`src/rtl/vga_sync_receiver_if.sv`:
```
// vga_sync_receiver_if: VGA sample inputs and framed pixel/lock/statistics outputs of vga_sync_receiver.
interface vga_sync_receiver_if;
    logic        iPixEn;
    logic        iVgaHs;
    logic        iVgaVs;
    logic [9:0]  iRed;
    logic [9:0]  iGreen;
    logic [9:0]  iBlue;
    logic [9:0]  oRed;
    logic [9:0]  oGreen;
    logic [9:0]  oBlue;
    logic        oValid;
    logic        oSof;
    logic        oEol;
    logic [12:0] oX;
    logic [12:0] oY;
    logic        oLocked;
    logic [12:0] oHTotal;
    logic [12:0] oVTotal;
    logic [7:0]  oErrCount;
    modport master (
        output iPixEn, iVgaHs, iVgaVs, iRed, iGreen, iBlue,
        input  oRed, oGreen, oBlue, oValid, oSof, oEol, oX, oY, oLocked, oHTotal, oVTotal, oErrCount
    );
    modport slave (
        input  iPixEn, iVgaHs, iVgaVs, iRed, iGreen, iBlue,
        output oRed, oGreen, oBlue, oValid, oSof, oEol, oX, oY, oLocked, oHTotal, oVTotal, oErrCount
    );
endinterface

```
`src/rtl/vga_sync_receiver.sv`:
```
// vga_sync_receiver: VGA timing checker with lock FSM and framed pixel capture.
// Define VGA_RX_STATS_EN to build the line/frame length and error-count statistics.
module vga_sync_receiver #(
    parameter int H_SYNC_CYC   = 96,
    parameter int H_SYNC_BACK  = 48,
    parameter int H_SYNC_ACT   = 640,
    parameter int H_SYNC_TOTAL = 800,
    parameter int V_SYNC_CYC   = 2,
    parameter int V_SYNC_BACK  = 33,
    parameter int V_SYNC_ACT   = 480,
    parameter int V_SYNC_TOTAL = 525,
    parameter int LOCK_FRAMES  = 2
) (
    input  logic               clock_50,
    input  logic               reset,
    vga_sync_receiver_if.slave vga
);
    localparam int H_START = H_SYNC_CYC + H_SYNC_BACK;
    localparam int V_START = V_SYNC_CYC + V_SYNC_BACK;
    typedef enum logic [1:0] {SEARCH, CHECK, LOCKED} state_t;
    state_t      state;
    logic        hs_prev, vs_prev, h_armed, line_err_seen, out_en;
    logic [3:0]  good_cnt;
    logic [12:0] hcnt, vcnt, h_nxt, v_nxt;
    logic        hs_fall, vs_fall, line_err, frame_len_err, frame_bad, lost, to_search;
    logic        active, sof, eol, emit;
    always_comb begin
        hs_fall       = vga.iPixEn & hs_prev & ~vga.iVgaHs;
        vs_fall       = vga.iPixEn & vs_prev & ~vga.iVgaVs;
        line_err      = hs_fall & h_armed & (hcnt + 13'd1 != 13'(H_SYNC_TOTAL));
        frame_len_err = vs_fall & (state != SEARCH) & (vcnt + 13'd1 != 13'(V_SYNC_TOTAL));
        frame_bad     = frame_len_err | line_err_seen | line_err;
        lost          = line_err | (vs_fall & frame_bad);
        to_search     = (state == LOCKED) & lost;
        h_nxt         = hs_fall ? 13'd0 : (&hcnt ? hcnt : hcnt + 13'd1);
        v_nxt         = vs_fall ? 13'd0 : hs_fall ? (&vcnt ? vcnt : vcnt + 13'd1) : vcnt;
        active        = h_nxt >= 13'(H_START) && h_nxt < 13'(H_START + H_SYNC_ACT) &&
                        v_nxt >= 13'(V_START) && v_nxt < 13'(V_START + V_SYNC_ACT);
        sof           = h_nxt == 13'(H_START) && v_nxt == 13'(V_START);
        eol           = h_nxt == 13'(H_START + H_SYNC_ACT - 1);
        // After a relock the stream only restarts on a frame's first pixel
        emit          = vga.iPixEn & (state == LOCKED) & ~lost & active & (out_en | sof);
    end
    always_ff @(posedge clock_50) begin
        if (reset) begin
            state         <= SEARCH;
            good_cnt      <= '0;
            hs_prev       <= 1'b1;
            vs_prev       <= 1'b1;
            hcnt          <= '0;
            vcnt          <= '0;
            h_armed       <= 1'b0;
            line_err_seen <= 1'b0;
            out_en        <= 1'b0;
            vga.oValid    <= 1'b0;
            vga.oSof      <= 1'b0;
            vga.oEol      <= 1'b0;
            vga.oRed      <= '0;
            vga.oGreen    <= '0;
            vga.oBlue     <= '0;
            vga.oX        <= '0;
            vga.oY        <= '0;
            vga.oLocked   <= 1'b0;
        end else begin
            vga.oValid <= emit;
            vga.oSof   <= emit & sof;
            vga.oEol   <= emit & eol;
            if (emit) begin
                vga.oRed   <= vga.iRed;
                vga.oGreen <= vga.iGreen;
                vga.oBlue  <= vga.iBlue;
                vga.oX     <= h_nxt - 13'(H_START);
                vga.oY     <= v_nxt - 13'(V_START);
            end
            if (vga.iPixEn) begin
                hs_prev       <= vga.iVgaHs;
                vs_prev       <= vga.iVgaVs;
                hcnt          <= h_nxt;
                vcnt          <= v_nxt;
                h_armed       <= ~to_search & (h_armed | hs_fall);
                line_err_seen <= vs_fall ? 1'b0 : line_err_seen | line_err;
                out_en        <= ~to_search & (out_en | emit);
                case (state)
                    SEARCH: if (vs_fall) begin
                        state    <= CHECK;
                        good_cnt <= '0;
                    end
                    CHECK: if (vs_fall) begin
                        if (frame_bad) good_cnt <= '0;
                        else if ({1'b0, good_cnt} + 5'd1 >= 5'(LOCK_FRAMES)) begin
                            state       <= LOCKED;
                            good_cnt    <= '0;
                            vga.oLocked <= 1'b1;
                        end else good_cnt <= good_cnt + 4'd1;
                    end
                    LOCKED: if (lost) begin
                        state       <= SEARCH;
                        vga.oLocked <= 1'b0;
                    end
                    default: state <= SEARCH;
                endcase
            end
        end
    end
`ifdef VGA_RX_STATS_EN
    logic [12:0] h_total, v_total;
    logic [7:0]  err_count;
    logic [8:0]  err_sum;
    assign err_sum = {1'b0, err_count} + 9'(line_err) + 9'(frame_len_err);
    always_ff @(posedge clock_50) begin
        if (reset) begin
            h_total   <= '0;
            v_total   <= '0;
            err_count <= '0;
        end else begin
            if (hs_fall) h_total <= hcnt + 13'd1;
            if (vs_fall) v_total <= vcnt + 13'd1;
            err_count <= err_sum > 9'd255 ? 8'd255 : err_sum[7:0];
        end
    end
    assign vga.oHTotal   = h_total;
    assign vga.oVTotal   = v_total;
    assign vga.oErrCount = err_count;
`else
    assign vga.oHTotal   = '0;
    assign vga.oVTotal   = '0;
    assign vga.oErrCount = '0;
`endif
endmodule

```
`src/flat_wrapper.sv`:
```
// flat-port wrapper written by rule: the top's interface ports become plain ports
module vga_sync_receiver_flat 
#(
    parameter int H_SYNC_CYC   = 96,
    parameter int H_SYNC_BACK  = 48,
    parameter int H_SYNC_ACT   = 640,
    parameter int H_SYNC_TOTAL = 800,
    parameter int V_SYNC_CYC   = 2,
    parameter int V_SYNC_BACK  = 33,
    parameter int V_SYNC_ACT   = 480,
    parameter int V_SYNC_TOTAL = 525,
    parameter int LOCK_FRAMES  = 2
)
  (clock_50, reset, vga_iPixEn, vga_iVgaHs, vga_iVgaVs, vga_iRed, vga_iGreen, vga_iBlue, vga_oRed, vga_oGreen, vga_oBlue, vga_oValid, vga_oSof, vga_oEol, vga_oX, vga_oY, vga_oLocked, vga_oHTotal, vga_oVTotal, vga_oErrCount);
  vga_sync_receiver_if vga_i ();
  input  logic clock_50;
  input  logic reset;
  input wire logic [$bits(vga_i.iPixEn)-1:0] vga_iPixEn;
  input wire logic [$bits(vga_i.iVgaHs)-1:0] vga_iVgaHs;
  input wire logic [$bits(vga_i.iVgaVs)-1:0] vga_iVgaVs;
  input wire logic [$bits(vga_i.iRed)-1:0] vga_iRed;
  input wire logic [$bits(vga_i.iGreen)-1:0] vga_iGreen;
  input wire logic [$bits(vga_i.iBlue)-1:0] vga_iBlue;
  output wire logic [$bits(vga_i.oRed)-1:0] vga_oRed;
  output wire logic [$bits(vga_i.oGreen)-1:0] vga_oGreen;
  output wire logic [$bits(vga_i.oBlue)-1:0] vga_oBlue;
  output wire logic [$bits(vga_i.oValid)-1:0] vga_oValid;
  output wire logic [$bits(vga_i.oSof)-1:0] vga_oSof;
  output wire logic [$bits(vga_i.oEol)-1:0] vga_oEol;
  output wire logic [$bits(vga_i.oX)-1:0] vga_oX;
  output wire logic [$bits(vga_i.oY)-1:0] vga_oY;
  output wire logic [$bits(vga_i.oLocked)-1:0] vga_oLocked;
  output wire logic [$bits(vga_i.oHTotal)-1:0] vga_oHTotal;
  output wire logic [$bits(vga_i.oVTotal)-1:0] vga_oVTotal;
  output wire logic [$bits(vga_i.oErrCount)-1:0] vga_oErrCount;
  assign vga_i.iPixEn = vga_iPixEn;
  assign vga_i.iVgaHs = vga_iVgaHs;
  assign vga_i.iVgaVs = vga_iVgaVs;
  assign vga_i.iRed = vga_iRed;
  assign vga_i.iGreen = vga_iGreen;
  assign vga_i.iBlue = vga_iBlue;
  assign vga_oRed = vga_i.oRed;
  assign vga_oGreen = vga_i.oGreen;
  assign vga_oBlue = vga_i.oBlue;
  assign vga_oValid = vga_i.oValid;
  assign vga_oSof = vga_i.oSof;
  assign vga_oEol = vga_i.oEol;
  assign vga_oX = vga_i.oX;
  assign vga_oY = vga_i.oY;
  assign vga_oLocked = vga_i.oLocked;
  assign vga_oHTotal = vga_i.oHTotal;
  assign vga_oVTotal = vga_i.oVTotal;
  assign vga_oErrCount = vga_i.oErrCount;
  vga_sync_receiver #(.H_SYNC_CYC(H_SYNC_CYC), .H_SYNC_BACK(H_SYNC_BACK), .H_SYNC_ACT(H_SYNC_ACT), .H_SYNC_TOTAL(H_SYNC_TOTAL), .V_SYNC_CYC(V_SYNC_CYC), .V_SYNC_BACK(V_SYNC_BACK), .V_SYNC_ACT(V_SYNC_ACT), .V_SYNC_TOTAL(V_SYNC_TOTAL), .LOCK_FRAMES(LOCK_FRAMES)) u_core (.clock_50(clock_50), .reset(reset), .vga(vga_i));
endmodule
```
`config.mk`:
```
export PLATFORM = ihp-sg13g2
export DESIGN_NAME = vga_sync_receiver_flat
export DESIGN_NICKNAME = d
export VERILOG_FILES = /design/src/rtl/vga_sync_receiver_if.sv /design/src/rtl/vga_sync_receiver.sv /design/src/flat_wrapper.sv
export SDC_FILE = /design/constraint.sdc
export NUM_CORES = 1
export LEC_CHECK = 0
export ABC_AREA = 1
export BUFFER_PORTS_ARGS = -buffer_cell sg13g2_buf_4
export CAP_MARGIN = 25
export CORE_MARGIN = 17
export CORE_UTILIZATION = 50
export DETAILED_ROUTE_END_ITERATION = 8
export PLACE_DENSITY = 0.87
export RECOVER_POWER = 100
export SLEW_MARGIN = 20
export SYNTH_ARGS = -nofsm -noshare
export SYNTH_HDL_FRONTEND = slang
export SYNTH_SLANG_ARGS = --single-unit
export TNS_END_PERCENT = 50
```
`constraint.sdc`:
```
create_clock -name clock_50 -period 2.03 [get_ports clock_50]
set_input_delay 0.3045 -clock clock_50 [delete_from_list [all_inputs] [get_ports clock_50]]
set_output_delay 0.3045 -clock clock_50 [all_outputs]
set_load 0.005 [all_outputs]
```
==> reports/metrics.yaml, run 1 <==
outcome:
  run_status: "finished, violations left"
  violations: "max-fanout violations, negative setup slack"
clocking:
  cts_buffers: 17
  clkLatencyLatePin_ps: 290
  hold_buffers: 0
  cts_tree: "built"
  cts.sinks: 94
  cts_root_buf: "buf_8"
  htreeDepth: 4
  cts.clk_slew.worst_paths_ps: 30
  clk_path_buf_depth: 2
critical_path:
  r2r-start: "u_core.vcnt[0]"
  cp-end-kind: "register"
  r2r_cells: 22
  worstPathRequired_ps: 2200
  critical_path_class: "reg -> reg"
  slowest_delay_ps: 190
  start_kind: "register"
  cpMostUsedCell: "nor2_2"
  crit_path_cell_trace: "nand3_1, nor3_2, nand3_1, nor2_2, buf_2, buf_1, nand4_1, buf_2, nand2_1, nand2_1, inv_1, nor2_2, nand2_2, nand2b_2, nand3b_1, nor2b_1, nor2_2, nand2_2, buf_8, buf_16, nand2b_1, nor2b_2"
  crit_start: "u_core.vcnt[0]"
  worstPathArrival_ps: 2520
  crit_fanout: 8
  crit_slowest_cell: "dfrbpq_2"
yosys:
  synth_top_area_share_pct: 46.5
  syn_area_per_cell_um2: 13.9
  synth_cells: 711
  yosysWarnings: 1
  ys_ff_latch: 94
  post-synth-top-area-cell: "dfrbpq_1"
  ys_types: 28
  synth-seq-area-share_pct: 46.5
  synth_area_um2: 9900
  netlist_top_cells_area: "dfrbpq_1, nand2_1, nand3_1"
floorplan:
  die_area_um2: 30500
  num_rows: 36
  die_y_um: 175
  initial_core_util_pct: 51.9
  core_um2: 19100
  num_io_pins: 129
  dieWidth_um: 175
  taps: 0
hold_path:
  min_path_cells: 2
  hp-start: "reset"
  hp-class: "in -> reg"
final_layout:
  finalNetCount: 1098
  multi_input_area_um2: 4330
  antenna_cells: 0
  area_growth_pct: 44.2
  layout_common_cells: "buf_1, nand2_1, tiehi, dfrbpq_1, inv_1"
  final_area_um2: 14300
  nFillCells: 804
  mostFrequentLayoutCell: "buf_1"
  drive_gt1_share_pct: 15.1
  regArea_um2: 4610
pwr:
  p_leak_nw: 410
  switchingPower_w: 0.000827
  switching_share_pct: 17.3
  power_frac_comb_pct: 7.9
  p_clk_share_pct: 38.3
  pwr-share-seq_pct: 53.8
  powerDensity_nw_per_um2: 335
  peakVddDrop_mv: 11.5
  internal_power_w: 0.00396
route:
  ant_nets: 0
  dr.first_iter.drc_count: 371
  drt_pass1_iterations: 4
  avgRoutedWirePerCell_um: 21.2
  wl_mm: 22.8
  drcViolationCount: 0
  viasPerCell: 5.13
  dr_total_vias: 5510
timing:
  layout_setup_ws_ps: -323
  setup_viol_count_final: 61
  worst_pin_slew_ps: 250
  drv_fanout: 1
  slew_headroom_pct: 90.0
  hold_slack_ps: 228
  fin_crit_sh_pct: 116
  finalHoldViolations: 0
  skew_ps: 4.23
  fmax_mhz: 425
  drv_slew: 0
  rsz0062_at_grt: "true"
  period_minus_slack_ps: 2350
placement:
  placed_area_um2: 12900
  port_buffers: 94
  dpl.hpwl_mm: 16.1
  place_congestion: 0.505
grt:
  grt-ovfl-total: 0
  antenna_found_initial: 0
  grt_pass1_wl_mm: 35.0
  grt_usage_pct: 9.88
  grt_pass1_vias: 5411
  grt_max_degree: 17
run:
  maxCapViolCount: 0
synth_stat cells, drive strengths merged:
master / count
nand2: 117
dfrbpq: 94
inv: 79
buf: 71
nand3: 69
nor2b: 60
nand2b: 54
nor2: 46
a21oi: 36
o21ai: 27
nor3: 14
xnor2: 14
nand4: 8
and3: 7
xor2: 5
nand3b: 3
nor4: 3
and2: 2
tiehi: 1
tielo: 1
layer usage:
metal / GRT usage (%) / share of wire [%] / vias to the layer above / routed length (um)
Metal3: 13.6 / 37 / 264 / 8500
Metal2: 27.4 / 56 / 2381 / 12800
Metal5: 0 / 0.16 / - / 36
Metal1: - / - / 2861 / -
Metal4: 0.222 / 6.6 / 4 / 1500
layout make-up:
cell class / count / area share [%]
sequential: 94 / 32.3
multi-input combinational: 465 / 30.3
timing repair buffer: 278 / 22.0
tie: 128 / 6.50
clock buffer: 29 / 5.86
inverter: 79 / 3.02
clock inverter: 2 / 0.0762
worst paths after layout:
path | end | slack (ps)
worst max-delay path | u_core.vga.oRed[3] | -320
worst min-delay path | u_core.vcnt[10] | 230
worst max register to register | u_core.vga.oRed[3] | -320
worst min register to register | u_core.vga.oY[9] | 270
timing repair:
| item | CTS | global route |
|---|---|---|
| setup buffers | 26 | 11 |
| pin swaps | 12 | 15 |
| resized for setup | 20 | 52 |
| gates cloned | 0 | 0 |
| endpoints found under the setup margin | 60 | 65 |
stage by stage:
step	power, W	util (%)	worst slack, ps	std cells	TNS [ps]
6_report	0.00478	74.9	-323	1075	-17800
2_1_floorplan	0.00281	-	-148	837	-5820
5_1_grt	0.00492	74.9	-500	1075	-28840
3_5_place_dp	0.00292	67.4	-293	1009	-15200
3_3_place_gp	0.00291	67.4	-196	1009	-10030
4_1_cts	0.00477	73.4	-225	1066	-11880
state kept, by name, indices dropped and copies added (netlist names), 2 cells and up:
name	cells
u_core.hcnt	13
u_core.vcnt	13
u_core.state	2
u_core.vga.oX	13
u_core.vga.oGreen	10
u_core.vga.oY	13
u_core.vga.oBlue	10
u_core.vga.oRed	10
cells by family after synthesis:
family                 Yosys count  synth area share (%)
AO/OA/AOI/OAI                   63                  5.83
AND/OR/NAND/NOR                383                  33.8
other                            2                 0.147
flip-flops                      94                  46.5
buffers and inverters          150                  10.9
XOR/XNOR                        19                  2.78
critical path, delay by kind of cell (launching register included):
kind	cells	cell delay, ps
and+or+nand+nor	16	1410
buffers and inverters	6	630
DFF	1	190
power groups by stage:
stage               registers, W  clock network [W]  logic, W
global route             0.00257            0.00192  0.000422
CTS                      0.00257            0.00185  0.000348
floorplan                0.00259                  0  0.000218
finish                   0.00257            0.00183  0.000377
detailed placement       0.00259                  0  0.000329
global placement         0.00259                  0  0.000322
Power figures use the tool's default switching activity.
==> run 2, diff against run 1 <==
--- a/config.mk
+++ b/config.mk
@@ -6,7 +6,7 @@
 export NUM_CORES = 1
 export LEC_CHECK = 0
 export ABC_AREA = 1
-export BUFFER_PORTS_ARGS = -buffer_cell sg13g2_buf_4
+export BUFFER_PORTS_ARGS = -buffer_cell sg13g2_buf_2
 export CAP_MARGIN = 25
 export CORE_MARGIN = 17
 export CORE_UTILIZATION = 50
@@ -17,4 +17,4 @@
 export SYNTH_ARGS = -nofsm -noshare
 export SYNTH_HDL_FRONTEND = slang
 export SYNTH_SLANG_ARGS = --single-unit
-export TNS_END_PERCENT = 50
+export TNS_END_PERCENT = 20
==> run 2 against run 1 <==
Against the previous run: the run still ends with max-fanout violations, negative setup slack unresolved; setup slack got worse by 91 ps; utilization decreased by 2.8 points; via count increased by 3.6%; first-iteration DRC count increased by 13%; fmax decreased by 3.7%; clock skew increased by 1.9 ps; largest cell class unchanged.
==> reports/metrics.yaml, run 2 (same netlist as run 1, synthesis figures left out) <==
timing:
  drv_fanout: 1  # unchanged
  finalHoldViolations: 0  # unchanged
  period_minus_slack_ps: 2440  # was 2350 ps
  hold_slack_ps: 229  # was 228 ps
  drv_slew: 0  # unchanged
  worst_pin_slew_ps: 247  # was 250 ps
  setup-tns-final_ps: -20590  # was -17800 ps
  layout_setup_ws_ps: -414  # was -323 ps
  fin_crit_sh_pct: 120  # was 116%
  fmax_mhz: 409  # was 425 MHz
  slew_headroom_pct: 90.2  # was 90.0%
  setup_viol_count_final: 62  # was 61
  rsz0062_at_grt: "true"  # unchanged
  skew_ps: 6.12  # was 4.23 ps
floorplan:
  num_rows: 36  # unchanged
  die_y_um: 175  # unchanged
  num_io_pins: 129  # unchanged
  die_area_um2: 30500  # unchanged
  core_um2: 19100  # unchanged
  dieWidth_um: 175  # unchanged
  taps: 0  # unchanged
  initial_core_util_pct: 51.9  # unchanged
outcome:
  violations: "max-fanout violations, negative setup slack"  # unchanged
  run_status: "finished, violations left"  # unchanged
critical_path:
  crit_slowest_cell: "dfrbpq_2"  # unchanged
  cpMostUsedCell: "buf_1"  # was nor2_2
  start_kind: "register"  # unchanged
  crit_family: "simple AND/OR/NAND/NOR gates"  # unchanged
  worstPathArrival_ps: 2620  # was 2520 ps
  slowest_delay_ps: 190  # about the same
  worstPathRequired_ps: 2210  # was 2200 ps
  cp-end-kind: "register"  # unchanged
  critical_path_class: "reg -> reg"  # unchanged
  r2r_cells: 25  # was 22
  crit_buf_inv: 14  # was 6
  crit_cells: 25  # was 22
  crit_fanout: 4  # was 8
placement:
  placed_area_um2: 12400  # was 12900 um2
  port_buffers: 94  # unchanged
  place_congestion: 0.511  # was 0.505
  dpl.hpwl_mm: 16.4  # was 16.1 mm
  dpl_worst_slack_ps: -283  # was -293 ps
clocking:
  cts_buffers: 17  # unchanged
  clk_path_buf_depth: 2  # unchanged
  clkLatencyLatePin_ps: 300  # was 290 ps
  htreeDepth: 4  # unchanged
  hold_buffers: 0  # unchanged
  cts_tree: "built"  # unchanged
  cts.clk_slew.worst_paths_ps: 30  # about the same
  cts_root_buf: "buf_8"  # unchanged
  cts.sinks: 94  # unchanged
pwr:
  switching_share_pct: 17.4  # was 17.3%
  peakVddDrop_mv: 7.71  # was 11.5 mV
  switchingPower_w: 0.000834  # was 0.000827 W
  p_clk_share_pct: 38.5  # was 38.3%
  powerDensity_nw_per_um2: 348  # was 335 nW/um2
  internal_power_w: 0.00395  # was 0.00396 W
  pwr-share-seq_pct: 53.8  # about the same
  power_frac_comb_pct: 7.7  # was 7.9%
  p_leak_nw: 430  # was 410 nW
grt:
  grt_max_degree: 17  # unchanged
  antenna_found_initial: 0  # unchanged
  grt-ovfl-total: 0  # unchanged
  grt_pass1_vias: 5497  # was 5411
  grt_pass1_wl_mm: 36.4  # was 35.0 mm
  grt_usage_pct: 10.3  # was 9.88%
final_layout:
  finalNetCount: 1107  # was 1098
  area_growth_pct: 38.8  # was 44.2%
  drive_gt1_share_pct: 14.5  # was 15.1%
  antenna_cells: 0  # unchanged
  layout_common_cells: "buf_1, nand2_1, tiehi, dfrbpq_1, inv_1"  # unchanged
  final_area_um2: 13700  # was 14300 um2
  mostFrequentLayoutCell: "buf_1"  # unchanged
route:
  dr_total_vias: 5710  # was 5510
  ant_nets: 0  # unchanged
  dr.first_iter.drc_count: 419  # was 371
  avgRoutedWirePerCell_um: 21.7  # was 21.2 um
  wl_mm: 23.6  # was 22.8 mm
  drt_pass1_iterations: 4  # unchanged
  viasPerCell: 5.26  # was 5.13
  drcViolationCount: 0  # unchanged
hold_path:
  hp-class: "in -> reg"  # unchanged
  min_path_cells: 2  # unchanged
run:
  maxCapViolCount: 0  # unchanged
[run 2: cell count changes in the layout (fill, tap and decap cells not counted)]
cell	change
nor3_1	+1
nor3_2	-1
buf_4	-31
nor2b_1	+1
nor2b_2	-1
buf_1	+73
buf_2	+25
dlygate4sd2_1	-58
nand2_1	-2
nand2_2	+2
buf_16	-1
buf_8	+2
[run 2: cell type report]
cell class	count	area (um2)
sequential	94	4610
tie	128	929
fill	882	5330
timing repair buffer	287	2600
inverter	79	432
clock buffer	30	844
clock inverter	2	10.9
multi-input combinational	465	4330
[run 2: final timing paths]
check	start	endpoint	slack [ps]
setup / recovery	u_core.vcnt[0]	u_core.vga.oY[1]	-410
hold / removal	reset	u_core.vga.oLocked	230
setup reg to reg	u_core.vcnt[0]	u_core.vga.oY[1]	-410
hold reg to reg	u_core.vga.oX[10]	u_core.vga.oX[10]	280
[run 2: stage by stage]
stage / power (W) / util (%) / cells
after CTS: 0.00477 / 71.5 / 1078
final: 0.00478 / 72.1 / 1085
after detailed placement: 0.00291 / 64.9 / 1017
after global placement: 0.00290 / 64.9 / 1017
after floorplan: 0.00281 / - / 837
after global routing: 0.00492 / 72.1 / 1085
[run 2: per-layer routing]
metal / up-vias / routed length (um) / track usage (%)
Metal2: 2517 / 13200 / 28.8
Metal5: - / 13 / 0
Metal4: 4 / 1720 / 0.488
Metal1: 2886 / - / -
Metal3: 303 / 8660 / 13.7
[run 2: power groups by stage]
stage | Combinational (W) | Clock [W] | Sequential, W
floorplan | 0.000218 | 0 | 0.00259
global placement | 0.000310 | 0 | 0.00259
detailed placement | 0.000317 | 0 | 0.00259
CTS | 0.000337 | 0.00186 | 0.00257
global route | 0.000411 | 0.00193 | 0.00257
finish | 0.000368 | 0.00184 | 0.00257
[run 2: what timing repair did]
action / 4_1_cts / 5_1_grt
resized for setup: 29 / 42
pin swaps: 10 / 12
setup buffers: 30 / 9
endpoints found under the hold margin: 0 / 0
setup endpoints to repair: 60 / 64
==> run 3, diff against run 2 <==
--- a/config.mk
+++ b/config.mk
@@ -13,6 +13,7 @@
 export DETAILED_ROUTE_END_ITERATION = 8
 export PLACE_DENSITY = 0.87
 export RECOVER_POWER = 100
+export SKIP_LAST_GASP = 1
 export SLEW_MARGIN = 20
 export SYNTH_ARGS = -nofsm -noshare
 export SYNTH_HDL_FRONTEND = slang
==> run 3 against run 2 <==
Against the previous run: the run still ends with max-fanout violations, negative setup slack unresolved; total power decreased by 0.25%; global-route usage decreased by 0.052 points; highest routed layer unchanged; cell area decreased by 1.1%; via count decreased by 1.4%; sequential cell count unchanged; utilization decreased by 0.81 points.
==> reports/metrics.yaml, run 3 (same netlist as run 1, synthesis figures left out) <==
outcome:
  run_status: "finished, violations left"  # unchanged
  violations: "max-fanout violations, negative setup slack"  # unchanged
final_layout:
  area_growth_pct: 37.3  # was 38.8%
  final_area_um2: 13600  # was 13700 um2
  drive_gt1_share_pct: 11.9  # was 14.5%
  finalNetCount: 1104  # was 1107
  mostFrequentLayoutCell: "buf_1"  # unchanged
  final_util_pct: 71.3  # was 72.1%
  layout_common_cells: "buf_1, nand2_1, tiehi, dfrbpq_1, inv_1"  # unchanged
  stdcell_count: 1082  # was 1085
  antenna_cells: 0  # unchanged
timing:
  worst_pin_slew_ps: 265  # was 247 ps
  slew_headroom_pct: 89.4  # was 90.2%
  skew_ps: 5.77  # was 6.12 ps
  layout_setup_ws_ps: -339  # was -414 ps
  setup_viol_count_final: 62  # unchanged
  fin_crit_sh_pct: 117  # was 120%
  period_minus_slack_ps: 2370  # was 2440 ps
  fmax_mhz: 422  # was 409 MHz
  drv_slew: 0  # unchanged
  rsz0062_at_grt: "true"  # unchanged
  finalHoldViolations: 0  # unchanged
  drv_fanout: 1  # unchanged
placement:
  place_congestion: 0.511  # unchanged
  dpl.hpwl_mm: 16.4  # unchanged
  placed_area_um2: 12400  # unchanged
  dpl_worst_slack_ps: -283  # unchanged
  port_buffers: 94  # unchanged
  dp_cells: 1017  # unchanged
grt:
  grt_usage_pct: 10.2  # was 10.3%
  use_metal4_pct: 0.488  # unchanged
  use_metal3_pct: 13.7  # about the same
  grt_max_degree: 17  # unchanged
  grt-busiest-layer: "Metal2"  # unchanged
  use_metal2_pct: 28.6  # was 28.8%
  grt_pass1_vias: 5502  # was 5497
  grt_pass1_wl_mm: 36.2  # was 36.4 mm
  antenna_found_initial: 0  # unchanged
  grt-ovfl-total: 0  # unchanged
critical_path:
  cp-end-kind: "register"  # unchanged
  worstPathArrival_ps: 2550  # was 2620 ps
  cpMostUsedCell: "nand2_1"  # was buf_1
  slowest_delay_ps: 180  # was 190 ps
  crit_fanout: 8  # was 4
  crit_buf_inv: 3  # was 14
  crit_slowest_cell: "dfrbpq_1"  # was dfrbpq_2
  start_kind: "register"  # unchanged
  critical_path_class: "reg -> reg"  # unchanged
  crit_family: "simple AND/OR/NAND/NOR gates"  # unchanged
  crit_path_cell_trace: "nand3_1, nor2_1, nand2_1, nor2b_1, nand2_1, xor2_1, nand2_1, nand2_1, inv_1, nor3_1, nand3_1, nand2_1, nand3_1, nor2_2, buf_4, buf_2, nand3_1, nand2_1, nor2b_1"
  worstPathRequired_ps: 2210  # about the same
pwr:
  peakVddDrop_mv: 7.87  # was 7.71 mV
  switching_share_pct: 17.3  # was 17.4%
  internal_power_w: 0.00394  # was 0.00395 W
  power_frac_comb_pct: 7.5  # was 7.7%
  switchingPower_w: 0.000826  # was 0.000834 W
  p_leak_nw: 434  # was 430 nW
  powerDensity_nw_per_um2: 351  # was 348 nW/um2
  p_clk_share_pct: 38.6  # was 38.5%
  pwr-share-seq_pct: 53.9  # was 53.8%
floorplan:
  num_rows: 36  # unchanged
  dieWidth_um: 175  # unchanged
  core_um2: 19100  # unchanged
  taps: 0  # unchanged
  initial_core_util_pct: 51.9  # unchanged
  num_io_pins: 129  # unchanged
  die_area_um2: 30500  # unchanged
  die_y_um: 175  # unchanged
route:
  drcViolationCount: 0  # unchanged
  avgRoutedWirePerCell_um: 21.3  # was 21.7 um
  dr_total_vias: 5630  # was 5710
  wirelength_metal2_mm: 12.9  # was 13.2 mm
  drt_pass1_iterations: 5  # was 4
  wl_mm: 23.0  # was 23.6 mm
  dr.first_iter.drc_count: 447  # was 419
  viasPerCell: 5.20  # was 5.26
  wl_metal3_mm: 8.48  # was 8.66 mm
  wl_metal4_mm: 1.60  # was 1.72 mm
  ant_nets: 0  # unchanged
clocking:
  cts.sinks: 94  # unchanged
  htreeDepth: 4  # unchanged
  cts_root_buf: "buf_8"  # unchanged
  cts_buffers: 17  # unchanged
  cts_tree: "built"  # unchanged
  hold_buffers: 0  # unchanged
  clk_path_buf_depth: 2  # unchanged
  clkLatencyLatePin_ps: 300  # about the same
  cts.clk_slew.worst_paths_ps: 30  # about the same
hold_path:
  hp-class: "in -> reg"  # unchanged
run:
  maxCapViolCount: 0  # unchanged
[run 3: cell type report]
class                           count  area [um2]
Timing Repair Buffer              284        2510
Fill cell                         895        5480
Sequential cell                    94        4610
Clock buffer                       30         844
Clock inverter                      2        10.9
Inverter                           79         430
Multi-Input combinational cell    465        4260
Tie cell                          128         929
[run 3: metrics by stage]
| step | setup TNS, ps | total power [W] | hold slack [ps] |
|---|---|---|---|
| 2_1_floorplan | -5820 | 0.00281 | 264 |
| 5_1_grt | -30400 | 0.00491 | 172 |
| 3_5_place_dp | -14190 | 0.00291 | 277 |
| 4_1_cts | -9720 | 0.00477 | 171 |
| 6_report | -16820 | 0.00477 | 179 |
| 3_3_place_gp | -8530 | 0.00290 | 275 |
[run 3: path summary, 6_finish.rpt]
kind | cells past startpoint | start | end | slack [ps]
setup / recovery | 19 | u_core.hs_prev | u_core.vga.oRed[2] | -340
hold / removal | 2 | reset | u_core.vga.oLocked | 180
setup reg to reg | 19 | u_core.hs_prev | u_core.vga.oRed[2] | -340
hold reg to reg | 1 | u_core.vga.oX[10] | u_core.vga.oX[10] | 280
[run 3: metal layers]
| layer | part of all wire, % | vias to the layer above |
|---|---|---|
| Metal1 | - | 2879 |
| Metal2 | 56 | 2463 |
| Metal3 | 37 | 280 |
| Metal4 | 6.9 | 8 |
| Metal5 | 0.21 | - |
[run 3: what timing repair did]
item / 4_1_cts / 5_1_grt
setup endpoints to repair: 60 / 64
gates resized for setup: 22 / 14
setup buffers: 30 / 5
hold endpoints to repair: 0 / 0
pin swaps: 10 / 11
[run 3: power groups by stage]
stage | registers (W) | logic (W) | clock network [W]
5_1_grt | 0.00257 | 0.000401 | 0.00193
6_report | 0.00257 | 0.000358 | 0.00184
3_5_place_dp | 0.00259 | 0.000317 | 0
4_1_cts | 0.00257 | 0.000337 | 0.00186
3_3_place_gp | 0.00259 | 0.000310 | 0
2_1_floorplan | 0.00259 | 0.000218 | 0
[run 3: worst register-to-register path: stages, from the launching register on]
cell and delay (ps):
dfrbpq_1 180, nand3_1 160, nor2_1 130, nand2_1 130
nor2b_1 150, nand2_1 110, xor2_1 100, nand2_1 90
nand2_1 70, inv_1 60, nor3_1 160, nand3_1 110
nand2_1 80, nand3_1 100, nor2_2 130, buf_4 150
buf_2 140, nand3_1 110, nand2_1 60, nor2b_1 40
